`src/rtl/isp_pkg.sv`:
```
// Shared types for the ISP output frame controller: FSM states and pixel format codes.
// Latency: none (types and constants only).
// Backpressure: not applicable.
package isp_pkg;

    typedef enum logic [1:0] {
        ST_IDLE   = 2'd0,
        ST_LOAD   = 2'd1,
        ST_ACTIVE = 2'd2,
        ST_DONE   = 2'd3
    } state_t;

    typedef enum logic [1:0] {
        FMT_RAW16  = 2'b00,
        FMT_RGB24  = 2'b01,
        FMT_RGB30  = 2'b10,
        FMT_YUV422 = 2'b11
    } fmt_t;

    // Format code held in the shadow register out of reset.
    localparam fmt_t FMT_RESET = FMT_RGB24;

endpackage

```
`src/rtl/isp_pipe_reg.sv`:
```
// One-entry valid/ready output register carrying an opaque W-bit payload.
// Latency: 1 cycle from input handshake to o_vld.
// Backpressure: accepts a new beat only when empty or draining this cycle; payload holds while stalled.
module isp_pipe_reg #(
    parameter int W = 8
) (
    input  logic         i_clk,
    input  logic         i_rst_n,
    input  logic         i_vld,
    output logic         o_rdy,
    input  logic [W-1:0] i_dat,
    output logic         o_vld,
    input  logic         i_rdy,
    output logic [W-1:0] o_dat
);

    logic         r_vld;
    logic [W-1:0] r_dat;

    assign o_rdy = !r_vld || i_rdy;
    assign o_vld = r_vld;
    assign o_dat = r_dat;

    // Load a new beat when the slot is free or being emptied; otherwise hold the current beat.
    always_ff @(posedge i_clk) begin
        if (!i_rst_n) begin
            r_vld <= 1'b0;
            r_dat <= '0;
        end else if (o_rdy) begin
            r_vld <= i_vld;
            if (i_vld) begin
                r_dat <= i_dat;
            end
        end
    end

endmodule

```
`src/rtl/isp_out_frame_ctrl.sv`:
```
// Frame controller: tags incoming pixels with x/y/sof/eol/eof and sequences whole frames.
// Latency: 1 cycle from input handshake to fmt_valid_o, full throughput.
// Backpressure: in_ready_o follows the output register's free slot, only while a frame is active.
module isp_out_frame_ctrl #(
    parameter int PIX_W      = 24,
    parameter int MAX_WIDTH  = 3840,
    parameter int MAX_HEIGHT = 2160,
    parameter int CNT_W      = 13
) (
    input  logic             clk_i,
    input  logic             rst_n_i,
    input  logic             cfg_start_i,
    input  logic             cfg_stop_i,
    input  logic             cfg_mode_i,
    input  logic [1:0]       cfg_format_i,
    input  logic [CNT_W-1:0] cfg_width_i,
    input  logic [CNT_W-1:0] cfg_height_i,
    input  logic [PIX_W-1:0] in_data_i,
    input  logic             in_valid_i,
    output logic             in_ready_o,
    output logic [PIX_W-1:0] fmt_data_o,
    output logic             fmt_valid_o,
    input  logic             fmt_ready_i,
    output logic [1:0]       fmt_format_o,
    output logic [CNT_W-1:0] pixel_x_o,
    output logic [CNT_W-1:0] pixel_y_o,
    output logic             sof_o,
    output logic             eol_o,
    output logic             eof_o,
    output logic             busy_o,
    output logic [15:0]      frame_cnt_o,
    output logic             frame_done_o,
    output logic             err_cfg_o
);

    import isp_pkg::*;

    typedef struct packed {
        logic [PIX_W-1:0] data;
        logic [CNT_W-1:0] x;
        logic [CNT_W-1:0] y;
        logic             sof;
        logic             eol;
        logic             eof;
    } beat_t;

    localparam logic [CNT_W-1:0] ONE   = CNT_W'(1);
    localparam logic [CNT_W-1:0] MAX_W = CNT_W'(MAX_WIDTH);
    localparam logic [CNT_W-1:0] MAX_H = CNT_W'(MAX_HEIGHT);

    state_t           r_state, w_state_nxt;
    logic [CNT_W-1:0] r_width, r_height, r_x, r_y;
    logic [1:0]       r_format;
    logic             r_mode, r_stop_pending, r_err_cfg, r_frame_done;
    logic [15:0]      r_frame_cnt;
    logic             w_cfg_bad, w_pipe_rdy, w_in_acc, w_out_acc, w_done_acc;
    logic             w_last_x, w_last_y, w_stop_eff;
    beat_t            w_beat_in, w_beat_out;

    assign w_cfg_bad  = (cfg_width_i == '0) || (cfg_height_i == '0) ||
                        (cfg_width_i > MAX_W) || (cfg_height_i > MAX_H);
    assign w_last_x   = (r_x == r_width - ONE);
    assign w_last_y   = (r_y == r_height - ONE);
    assign in_ready_o = (r_state == ST_ACTIVE) && w_pipe_rdy;
    assign w_in_acc   = in_valid_i && in_ready_o;
    assign w_out_acc  = fmt_valid_o && fmt_ready_i;
    assign w_done_acc = (r_state == ST_DONE) && w_out_acc && w_beat_out.eof;
    // A stop arriving in the same cycle the frame closes still prevents the next frame.
    assign w_stop_eff = r_stop_pending || cfg_stop_i;

    assign w_beat_in.data = in_data_i;
    assign w_beat_in.x    = r_x;
    assign w_beat_in.y    = r_y;
    assign w_beat_in.sof  = (r_x == '0) && (r_y == '0);
    assign w_beat_in.eol  = w_last_x;
    assign w_beat_in.eof  = w_last_x && w_last_y;

    isp_pipe_reg #(
        .W ($bits(beat_t))
    ) u_pipe (
        .i_clk   (clk_i),
        .i_rst_n (rst_n_i),
        .i_vld   (w_in_acc),
        .o_rdy   (w_pipe_rdy),
        .i_dat   (w_beat_in),
        .o_vld   (fmt_valid_o),
        .i_rdy   (fmt_ready_i),
        .o_dat   (w_beat_out)
    );

    assign fmt_data_o   = w_beat_out.data;
    assign pixel_x_o    = w_beat_out.x;
    assign pixel_y_o    = w_beat_out.y;
    assign sof_o        = w_beat_out.sof;
    assign eol_o        = w_beat_out.eol;
    assign eof_o        = w_beat_out.eof;
    assign fmt_format_o = r_format;
    assign busy_o       = (r_state != ST_IDLE);
    assign frame_cnt_o  = r_frame_cnt;
    assign frame_done_o = r_frame_done;
    assign err_cfg_o    = r_err_cfg;

    // Frame sequencing: wait for start, validate config, stream pixels, wait for eof to drain.
    always_comb begin
        w_state_nxt = r_state;
        case (r_state)
            ST_IDLE:   if (cfg_start_i && !cfg_stop_i) w_state_nxt = ST_LOAD;
            ST_LOAD:   w_state_nxt = w_cfg_bad ? ST_IDLE : ST_ACTIVE;
            ST_ACTIVE: if (w_in_acc && w_beat_in.eof) w_state_nxt = ST_DONE;
            ST_DONE:   if (w_done_acc) w_state_nxt = (!r_mode && !w_stop_eff) ? ST_LOAD : ST_IDLE;
            default:   w_state_nxt = ST_IDLE;
        endcase
    end

    // State register.
    always_ff @(posedge clk_i) begin
        if (!rst_n_i) r_state <= ST_IDLE;
        else          r_state <= w_state_nxt;
    end

    // Shadow config captured once per frame in LOAD; position counters advance per accepted pixel.
    always_ff @(posedge clk_i) begin
        if (!rst_n_i) begin
            r_width   <= '0;
            r_height  <= '0;
            r_format  <= FMT_RESET;
            r_mode    <= 1'b0;
            r_x       <= '0;
            r_y       <= '0;
            r_err_cfg <= 1'b0;
        end else if (r_state == ST_LOAD) begin
            r_width   <= cfg_width_i;
            r_height  <= cfg_height_i;
            r_format  <= cfg_format_i;
            r_mode    <= cfg_mode_i;
            r_x       <= '0;
            r_y       <= '0;
            r_err_cfg <= w_cfg_bad;
        end else if (w_in_acc) begin
            if (w_last_x) begin
                r_x <= '0;
                r_y <= w_last_y ? '0 : r_y + ONE;
            end else begin
                r_x <= r_x + ONE;
            end
        end
    end

    // Stop requests outside IDLE are remembered until the controller returns to IDLE.
    always_ff @(posedge clk_i) begin
        if (!rst_n_i)                                 r_stop_pending <= 1'b0;
        else if (w_state_nxt == ST_IDLE)              r_stop_pending <= 1'b0;
        else if (cfg_stop_i && r_state != ST_IDLE)    r_stop_pending <= 1'b1;
    end

    // Completed-frame pulse and counter, triggered when the eof beat leaves downstream.
    always_ff @(posedge clk_i) begin
        if (!rst_n_i) begin
            r_frame_done <= 1'b0;
            r_frame_cnt  <= '0;
        end else begin
            r_frame_done <= w_done_acc;
            if (w_done_acc) r_frame_cnt <= r_frame_cnt + 16'd1;
        end
    end

endmodule

```
`config.mk`:
```
export PLATFORM = ihp-sg13g2
export DESIGN_NAME = isp_out_frame_ctrl
export DESIGN_NICKNAME = d
export VERILOG_FILES = /design/src/rtl/isp_pkg.sv /design/src/rtl/isp_pipe_reg.sv /design/src/rtl/isp_out_frame_ctrl.sv
export SDC_FILE = /design/constraint.sdc
export NUM_CORES = 1
export LEC_CHECK = 0
export BUFFER_PORTS_ARGS = -buffer_cell sg13g2_buf_4
export CORE_MARGIN = 20
export CORE_UTILIZATION = 45
export CTS_CLUSTER_SIZE = 5
export DETAILED_ROUTE_END_ITERATION = 8
export GPL_TIMING_DRIVEN = 0
export PLACE_DENSITY = 0.64
export SETUP_SLACK_MARGIN = 0.4
export SLEW_MARGIN = 10
export SYNTH_ARGS = -nofsm -noshare
export SYNTH_HDL_FRONTEND = slang
export SYNTH_SLANG_ARGS = --single-unit
```
`constraint.sdc`:
```
create_clock -name clk_i -period 2.3 [get_ports clk_i]
set_input_delay 0.115 -clock clk_i [delete_from_list [all_inputs] [get_ports clk_i]]
set_output_delay 0.115 -clock clk_i [all_outputs]
set_load 0.02 [all_outputs]
```
==> flow_summary.yaml, run 1 <==
clock_tree:
  cts_max_level: 5
  numClockSinks: 130
  numCtsBuffers: 49
  clk_pin_slew_ns: 0.03
  cts_tree: "built"
  clockBufferDepth: 3
  clock_latency_ns: 0.37
  clockRootBuffer: "buf_8"
grt:
  grt_pass1_vias: 6371
  grt_pass1_wl_microns: 42500
  grt_max_degree: 17
  grtUsageTotal_pct: 8.81
  gr-total-overflow: 0
  antenna_found_initial: 0
synth:
  synth_xor_area_share_pct: 6.52
  yosysSeqAreaShare_pct: 52.9
  yosys_warnings: 1
  synth_top_flop_cell: "dfrbpq_1"
  synth_area_sq_um: 12000
  postSynthRegisterBits: 130
  synthMuxAreaShare_pct: 0.754
  synth_compound_area_share_pct: 10.4
  synth_comb_area_leader: "simple AND/OR/NAND/NOR gates"
  synth.distinct_cells: 31
  syn_inst: 745
  synth-simple-area-share_pct: 22.8
  postSynthAreaPerCell_sq_um: 16.1
hold_path:
  hold_path.class: "in2reg"
timing:
  final-hold-violation-count: 0
  period_share_pct: 77.7
  min_period_ns: 1.79
  clock.fmax_mhz: 560
  setup_viol: 0
  max_slew.worst_pin.slew_ns: 0.330
  rsz0062_at_grt: "false"
  fin_setup_tns_ns: 0
  drv_fanout: 1
  relSlewSlack_pct: 86.8
  fin_skew_ns: 0.00592
  slew_viol_final: 0
routing:
  drc: 0
  metal2_length_microns: 13800
  routedWlPerCell_microns: 23.1
  via_per_inst: 5.17
  drt_iter0_markers: 262
  dr_wl_metal4_microns: 563
  postRouteAntennaNets: 0
  wl_metal3_microns: 12400
  wl_microns: 26800
  drt_first_pass_iters: 4
  num_vias: 6009
  highest_layer: "Metal4"
placed_design:
  post-dp-hpwl_microns: 20400
  portBuffers: 134
  gp_congestion: 0.546
  placed_area_sq_um: 15200
  dpl.cell_count: 1041
power_and_ir_drop:
  power_mw: 6.31
  power.density_nw_per_um2: 356
  p_leak_nw: 648
  ir_drop_uv: 9430
setup_path:
  crit_path_start: "r_width[2]"
  setup.worst_path.end: "r_y[9]"
  end_kind: "flop"
  timing.rr.end: "r_y[9]"
  r2r_slack_ns: 0.51
  critPathRequiredTime_ns: 2.54
  slowest_stage: "dfrbpq_1"
  worstPathCellList: "buf_4 -> nor4_2 -> buf_2 -> nand3_1 -> xnor2_1 -> nand4_1 -> buf_2 -> or4_1 -> buf_4 -> o21ai_1 -> buf_2 -> buf_8 -> buf_4 -> a21oi_1"
  path_max_fanout: 8
  ff2ff_path_depth: 14
  arrival_ns: 2.03
  timing.rr.start: "r_width[2]"
  worst_setup_path_start_kind: "flop"
  crit_type: "reg2reg"
  slowest_delay_ns: 0.17
run:
  maxCapViolCount: 0
cells_and_area:
  syn2layout_area_growth_pct: 47.5
  final_common_cell: "buf_4"
  fin_nets: 1221
  n_antenna_cell: 0
  fin_cells: 1162
  postLayoutCellArea_sq_um: 17700
  layout.cells.most_common_list: "buf_4, tiehi, dfrbpq_1"
  drive_above_1_share_pct: 18.2
die:
  die_w_microns: 204
  die-area_sq_um: 41400
  num_rows: 42
  core_sq_um: 25900
  die_height_microns: 204
  tap_cells: 0
  boundaryPins: 135
  initial_core_util_pct: 46.4
run_status:
  violations: "fanout limit"
  status: "finished with violations"
## power by group
group	switching (mW)	internal (mW)
clock network	0.832	2.06
logic	0.146	0.170
registers	0.0123	3.09
## worst min-delay path by stage
stage                       end  cells after the start  slack (ns)       startpoint
6_report           frame_done_o                      4        0.08      fmt_ready_i
3_3_place_gp    fmt_format_o[0]                      3        0.28  cfg_format_i[0]
4_1_cts        u_pipe.o_dat[16]                      3        0.06       in_valid_i
5_1_grt            frame_done_o                      4        0.08      fmt_ready_i
2_1_floorplan    r_stop_pending                      2        0.20          rst_n_i
3_5_place_dp    fmt_format_o[0]                      3        0.28  cfg_format_i[0]
## layout make-up
class,instances,area (sq um)
clock inverter,2,10.9
clock buffer,49,1500
fill,1228,8170
timing repair buffer,237,3230
multi-input combinational,502,4890
buffer,58,494
inverter,54,294
sequential,130,6370
tie,130,943
## registers in the layout (all words and copies together), names as in the netlist
signal and cells:
frame_cnt_o 16, r_width 13, r_x 13, r_y 13, r_state 2, r_stop_pending 1, frame_done_o 1, r_mode 1
u_pipe.o_vld 1, u_pipe.o_dat 53, r_height 13, fmt_format_o 2, err_cfg_o 1
## critical path, delay by kind of cell, from the launching register on
kind	cells	cell delay [ns]
XOR/XNOR	1	0.11
AND/OR/NAND/NOR	4	0.53
buffers and inverters	7	0.74
flip-flops	1	0.17
AO/OA/AOI/OAI	2	0.12
## cells in the mapped netlist, types with 7 or more instances
| library cell | number | area, sq um |
|---|---|---|
| a22oi_1 | 34 | 369 |
| inv_1 | 54 | 294 |
| or2_1 | 7 | 63.5 |
| buf_1 | 50 | 363 |
| nand4_1 | 16 | 174 |
| xnor2_1 | 30 | 435 |
| and2_1 | 8 | 72.6 |
| nor2_1 | 60 | 435 |
| or3_1 | 9 | 114 |
| nor4_1 | 17 | 185 |
| nand2_1 | 120 | 871 |
| o21ai_1 | 16 | 145 |
| nor2b_1 | 16 | 145 |
| xor2_1 | 24 | 348 |
| dfrbpq_1 | 130 | 6370 |
| a21oi_1 | 71 | 644 |
| nor3_1 | 13 | 118 |
| and4_1 | 7 | 102 |
| nand3_1 | 25 | 227 |
## kinds of logic (layout without fill, tap and decap cells)
family / Yosys count / count (layout)
multiplexers: 5 / 5
flip-flops: 130 / 130
buffers and inverters: 112 / 400
XOR/XNOR: 54 / 54
AND/OR/NAND/NOR: 315 / 315
AO/OA/AOI/OAI: 128 / 128
other: 1 / 130
## per-stage QoR
step                hold slack [ns]  setup WS [ns]  util [%]
finish                       0.0849          0.514      68.5
floorplan                     0.201          0.692         -
global placement              0.281          0.371      57.5
detailed placement            0.285          0.220      58.5
CTS                          0.0602          0.401      68.0
global route                 0.0829          0.419      68.5
## timing repair
item                                    in CTS  in global routing
setup buffers                                8                  7
gates cloned                                 0                  0
hold buffers                                55                  0
hold endpoints to repair                    55                  0
gates resized for setup                      2                 14
pin swaps                                    3                  4
endpoints found under the setup margin      19                 22
## metal layers
metal | vias to the layer above | track usage (%)
Metal5 | - | 0
Metal4 | 0 | 0
Metal3 | 85 | 14.7
Metal2 | 2615 | 21.3
Metal1 | 3309 | -
(Power assumes the default switching activity.)
==> inputs of run 2 (changes only) <==
--- a/config.mk
+++ b/config.mk
@@ -11,7 +11,7 @@
 export CTS_CLUSTER_SIZE = 5
 export DETAILED_ROUTE_END_ITERATION = 8
 export GPL_TIMING_DRIVEN = 0
-export PLACE_DENSITY = 0.64
+export PLACE_DENSITY = 0.67
 export SETUP_SLACK_MARGIN = 0.4
 export SLEW_MARGIN = 10
 export SYNTH_ARGS = -nofsm -noshare
==> constraint.sdc (replaced) <==
create_clock -name clk_i -period 1.6 [get_ports clk_i]
set_input_delay 0.08 -clock clk_i [delete_from_list [all_inputs] [get_ports clk_i]]
set_output_delay 0.08 -clock clk_i [all_outputs]
set_load 0.02 [all_outputs]
==> flow_summary.yaml, run 2 (synthesis results as in run 1) <==
run_status:
  status: "finished with violations"
  violations: "fanout limit, setup timing"
routing:
  drc: 0
  drt_first_pass_iters: 4
  wl_microns: 29700
  drt_iter0_markers: 265
  num_vias: 6328
  postRouteAntennaNets: 0
  routedWlPerCell_microns: 24.6
  via_per_inst: 5.24
clock_tree:
  cts_tree: "built"
  numClockSinks: 130
  clock_latency_ns: 0.37
  numCtsBuffers: 49
  clockRootBuffer: "buf_8"
  clockBufferDepth: 3
  clk_pin_slew_ns: 0.03
  cts_max_level: 5
cells_and_area:
  largest_reg_flops: 53
  final_common_cell: "buf_4"
  utilization_pct: 75.5
  layout.cells.most_common_list: "buf_4, tiehi, dfrbpq_1"
  fin_cells: 1208
  syn2layout_area_growth_pct: 62.7
  drive_above_1_share_pct: 32.0
  fin_nets: 1266
  n_antenna_cell: 0
die:
  die_w_microns: 204
  die-area_sq_um: 41400
  tap_cells: 0
  num_rows: 42
  core_sq_um: 25900
  boundaryPins: 135
  initial_core_util_pct: 46.4
  die_height_microns: 204
setup_path:
  worstPathCellList: "buf_8 -> nor4_2 -> buf_2 -> buf_1 -> nand3b_1 -> mux2_1 -> buf_1 -> nand3_1 -> or4_1 -> buf_2 -> buf_4 -> buf_8 -> o21ai_1 -> a21oi_2"
  arrival_ns: 2.05
  worst-path-buf-inv: 7
  crit_type: "reg2reg"
  worst_setup_path_start_kind: "flop"
  slowest_delay_ns: 0.19
  timing.rr.start: "r_width[2]"
  slowest_stage: "or4_1"
  end_kind: "flop"
  r2r_slack_ns: -0.21
  timing.rr.end: "r_y[9]"
  path_max_fanout: 8
  critPathRequiredTime_ns: 1.84
  ff2ff_path_depth: 14
  critPathTopFamily: "buffers and inverters"
grt:
  antenna_found_initial: 0
  gr-total-overflow: 0
  grt_max_degree: 17
  grtUsageTotal_pct: 9.12
  grt_pass1_wl_microns: 44000
  grt_pass1_vias: 6589
placed_design:
  post-dp-hpwl_microns: 20100
  portBuffers: 134
  gp_congestion: 0.543
  dpl.cell_count: 1041
timing:
  period_share_pct: 113
  slew_viol_final: 0
  max_slew.worst_pin.slew_ns: 0.278
  relSlewSlack_pct: 88.9
  layout_setup_ws_ns: -0.213
  final-hold-violation-count: 0
  setup_viol: 28
  min_period_ns: 1.81
  drv_fanout: 1
  fin_skew_ns: 0.00385
  clock.fmax_mhz: 551
  rsz0062_at_grt: "true"
run:
  maxCapViolCount: 0
hold_path:
  hold_path_end: "u_pipe.o_vld"
  hold_start: "fmt_ready_i"
  whs_path_depth: 4
  hold_path.class: "in2reg"
power_and_ir_drop:
  power_mw: 9.21
  p_leak_nw: 589
  power.density_nw_per_um2: 471
  ir_drop_uv: 6210
[run 2: cell count changes in the layout (fill, tap and decap cells not counted), sizes merged]
cell / before / now
buf: 289 / 335
[run 2: how the worst max path moves through the flow]
stage	start	to	slack, ns	cells past startpoint
CTS	r_width[1]	r_y[9]	-0.16	13
floorplan	r_width[2]	r_y[3]	0.02	10
global placement	r_width[2]	r_y[9]	-0.25	10
finish	r_width[2]	r_y[9]	-0.21	14
detailed placement	r_width[2]	r_y[6]	-0.46	11
global route	r_width[2]	r_y[9]	-0.33	14
[run 2: what timing repair did]
| action | 4_1_cts | 5_1_grt |
|---|---|---|
| gates resized for setup | 117 | 125 |
| hold buffers | 55 | 0 |
| endpoints found under the setup margin | 100 | 114 |
| pin swaps | 31 | 85 |
| setup buffers | 41 | 19 |
| cloned | 0 | 0 |
| endpoints found under the hold margin | 55 | 0 |
[run 2: metal layers]
metal	track usage, %	wire, microns	vias to the layer above	part of all wire (%)
Metal1	-	-	3408	-
Metal2	22.3	16200	2806	55
Metal3	14.8	12600	114	42
Metal4	0.244	853	0	2.9
Metal5	0	0	-	0
[run 2: power by group]
| part | total (mW) | internal [mW] | switching [mW] |
|---|---|---|---|
| Clock | 4.20 | 2.97 | 1.23 |
| Sequential | 4.46 | 4.44 | 0.0180 |
| Combinational | 0.555 | 0.308 | 0.247 |
| Total | 9.21 | 7.72 | 1.49 |
[run 2: per-stage QoR]
| stage | TNS [ns] | hold WS, ns | instance area, sq um | setup WS, ns |
|---|---|---|---|---|
| after floorplan | 0 | 0.166 | 13000 | 0.0191 |
| after global placement | -5.09 | 0.248 | 14900 | -0.253 |
| after detailed placement | -8.36 | 0.250 | 15200 | -0.461 |
| after CTS | -3.09 | 0.0281 | 18600 | -0.163 |
| after global routing | -8.31 | 0.0414 | 19600 | -0.330 |
| final | -4.38 | 0.0598 | 19600 | -0.213 |
[run 2: tightest hold or removal path, delay by kind of cell]
family                 cells  cell delay [ns]
AOI/OAI and AO/OA          1             0.12
and+or+nand+nor            1             0.10
buffers and inverters      2             0.10
[run 2: area by class of cell]
| cell class | count | area (sq um) |
|---|---|---|
| fill | 1078 | 6340 |
| buffer | 58 | 766 |
| clock buffer | 50 | 1510 |
| multi-input combinational | 502 | 5450 |
| timing repair buffer | 282 | 4210 |
| tie | 130 | 943 |
| sequential | 130 | 6380 |
| inverter | 54 | 294 |
| clock inverter | 2 | 10.9 |
==> inputs of run 3 (changes only) <==
--- a/config.mk
+++ b/config.mk
@@ -7,11 +7,11 @@
 export LEC_CHECK = 0
 export BUFFER_PORTS_ARGS = -buffer_cell sg13g2_buf_4
 export CORE_MARGIN = 20
-export CORE_UTILIZATION = 45
+export CORE_UTILIZATION = 51
 export CTS_CLUSTER_SIZE = 5
 export DETAILED_ROUTE_END_ITERATION = 8
 export GPL_TIMING_DRIVEN = 0
-export PLACE_DENSITY = 0.67
+export PLACE_DENSITY = 0.75
 export SETUP_SLACK_MARGIN = 0.4
 export SLEW_MARGIN = 10
 export SYNTH_ARGS = -nofsm -noshare
==> flow_summary.yaml, run 3 (synthesis results as in run 1) <==
run_status:
  violations: "fanout limit, setup timing"
  status: "finished with violations"
die:
  core_sq_um: 22600
  boundaryPins: 135
  die-area_sq_um: 37500
  initial_core_util_pct: 53.3
  die_height_microns: 194
  num_rows: 39
  die_w_microns: 194
  tap_cells: 0
setup_path:
  crit_type: "reg2reg"
  ff2ff_path_depth: 16
  worst_setup_path_start_kind: "flop"
  timing.rr.end: "r_y[11]"
  end_kind: "flop"
  path_max_fanout: 8
  timing.rr.start: "r_width[2]"
  critPathRequiredTime_ns: 1.84
  r2r_slack_ns: -0.25
  arrival_ns: 2.08
placed_design:
  post-dp-hpwl_microns: 20100
  gp_congestion: 0.517
  dpl.cell_count: 1041
  place_worst_setup_slack_ns: -0.447
  portBuffers: 134
timing:
  clock.fmax_mhz: 542
  min_period_ns: 1.85
  period_share_pct: 115
  layout_setup_ws_ns: -0.246
  rsz0062_at_grt: "true"
  slew_viol_final: 0
  max_slew.worst_pin.slew_ns: 0.289
  drv_fanout: 1
  setup_viol: 28
  hold_slack_ns: 0.0548
  relSlewSlack_pct: 88.5
  fin_skew_ns: 0.00980
  final-hold-violation-count: 0
routing:
  drt_first_pass_iters: 4
  routedWlPerCell_microns: 28.3
  drc: 0
  wl_microns: 34500
  postRouteAntennaNets: 0
  drt_iter0_markers: 468
  num_vias: 7012
  via_per_inst: 5.75
hold_path:
  hold_path_end: "u_pipe.o_vld"
  whs_path_depth: 4
  hold_start: "fmt_ready_i"
  hold_path.class: "in2reg"
grt:
  gr-total-overflow: 0
  grtUsageTotal_pct: 11.0
  antenna_found_initial: 0
  grt_pass1_wl_microns: 47000
  grt_pass1_vias: 6712
  grt_max_degree: 17
clock_tree:
  clock_latency_ns: 0.37
  clockRootBuffer: "buf_8"
  cts_max_level: 5
  clockBufferDepth: 3
  numClockSinks: 130
  cts_tree: "built"
  clk_pin_slew_ns: 0.02
  numCtsBuffers: 49
cells_and_area:
  largest_reg_flops: 53
  fin_nets: 1276
  fin_cells: 1219
  layout.cells.most_common_list: "buf_4, tiehi, dfrbpq_1"
  n_antenna_cell: 0
  n_fill_cell: 688
  drive_above_1_share_pct: 32.7
  syn2layout_area_growth_pct: 64.1
  final_common_cell: "buf_4"
run:
  maxCapViolCount: 0
power_and_ir_drop:
  power.density_nw_per_um2: 470
  p_leak_nw: 394
  ir_drop_uv: 10300
## run 3: changes by cell type in the layout (fill, tap and decap cells not counted), sizes merged
| cell | previous run | this run |
|---|---|---|
| buf | 335 | 346 |
| dlygate4sd3 | 55 | 54 |
| dlygate4sd2 | 0 | 1 |
## run 3: how the worst max path moves through the flow
stage                     endpoint       start  depth (start not counted)  slack, ns
after floorplan             r_y[3]  r_width[2]                         10       0.02
final                      r_y[11]  r_width[2]                         16      -0.25
after detailed placement    r_y[9]      r_x[0]                         11      -0.45
after CTS                   r_y[4]  r_width[1]                         13      -0.14
after global routing        r_y[5]  r_width[2]                         14      -0.38
after global placement      r_y[9]  r_width[2]                         10      -0.25
## run 3: cell type report
class,instances,area (sq um),area share (%)
Timing Repair Buffer,292,4320,21.9
Tie cell,130,943,4.78
Multi-Input combinational cell,502,5480,27.8
Buffer,58,786,3.98
Clock inverter,2,10.9,0.0552
Sequential cell,130,6380,32.3
Inverter,54,294,1.49
Clock buffer,51,1520,7.69
## run 3: power by group
part	switching (mW)	internal, mW
clock network	1.26	2.98
registers	0.0194	4.44
logic	0.267	0.315
total	1.55	7.73
## run 3: metrics by stage
stage / area [sq um] / utilization, % / TNS (ns) / power [mW]
after CTS: 18800 / 83.3 / -2.35 / 9.16
after global routing: 19700 / 87.4 / -7.77 / 9.51
after detailed placement: 15200 / 67.2 / -8.12 / 4.84
after floorplan: 13000 / - / 0 / 4.69
after global placement: 14900 / 66.2 / -4.97 / 4.82
final: 19700 / 87.4 / -4.20 / 9.28
## run 3: metal layers
layer / wire length (microns) / vias to the layer above / global-route usage [%]
Metal1: - / 3429 / -
Metal2: 19000 / 3257 / 29.5
Metal3: 13300 / 324 / 15.9
Metal4: 2230 / 2 / 0.144
Metal5: 2 / - / 0
## run 3: what timing repair did
action | in CTS | in global routing
endpoints found under the setup margin | 100 | 116
hold buffers | 55 | 0
resized for setup | 131 | 130
hold endpoints to repair | 55 | 0
pin swaps | 53 | 47
gates cloned | 0 | 0
setup buffers | 51 | 19
## run 3: critical path, cell delays in order, from the launching register on
cell,delay (ns)
dfrbpq_1,0.18
buf_8,0.08
nor4_2,0.12
buf_2,0.12
nand3_1,0.09
xnor2_1,0.15
buf_1,0.10
buf_1,0.06
buf_1,0.06
buf_1,0.06
nand2_1,0.04
or4_1,0.16
buf_2,0.09
buf_8,0.08
buf_16,0.07
o21ai_1,0.16
a21oi_2,0.10
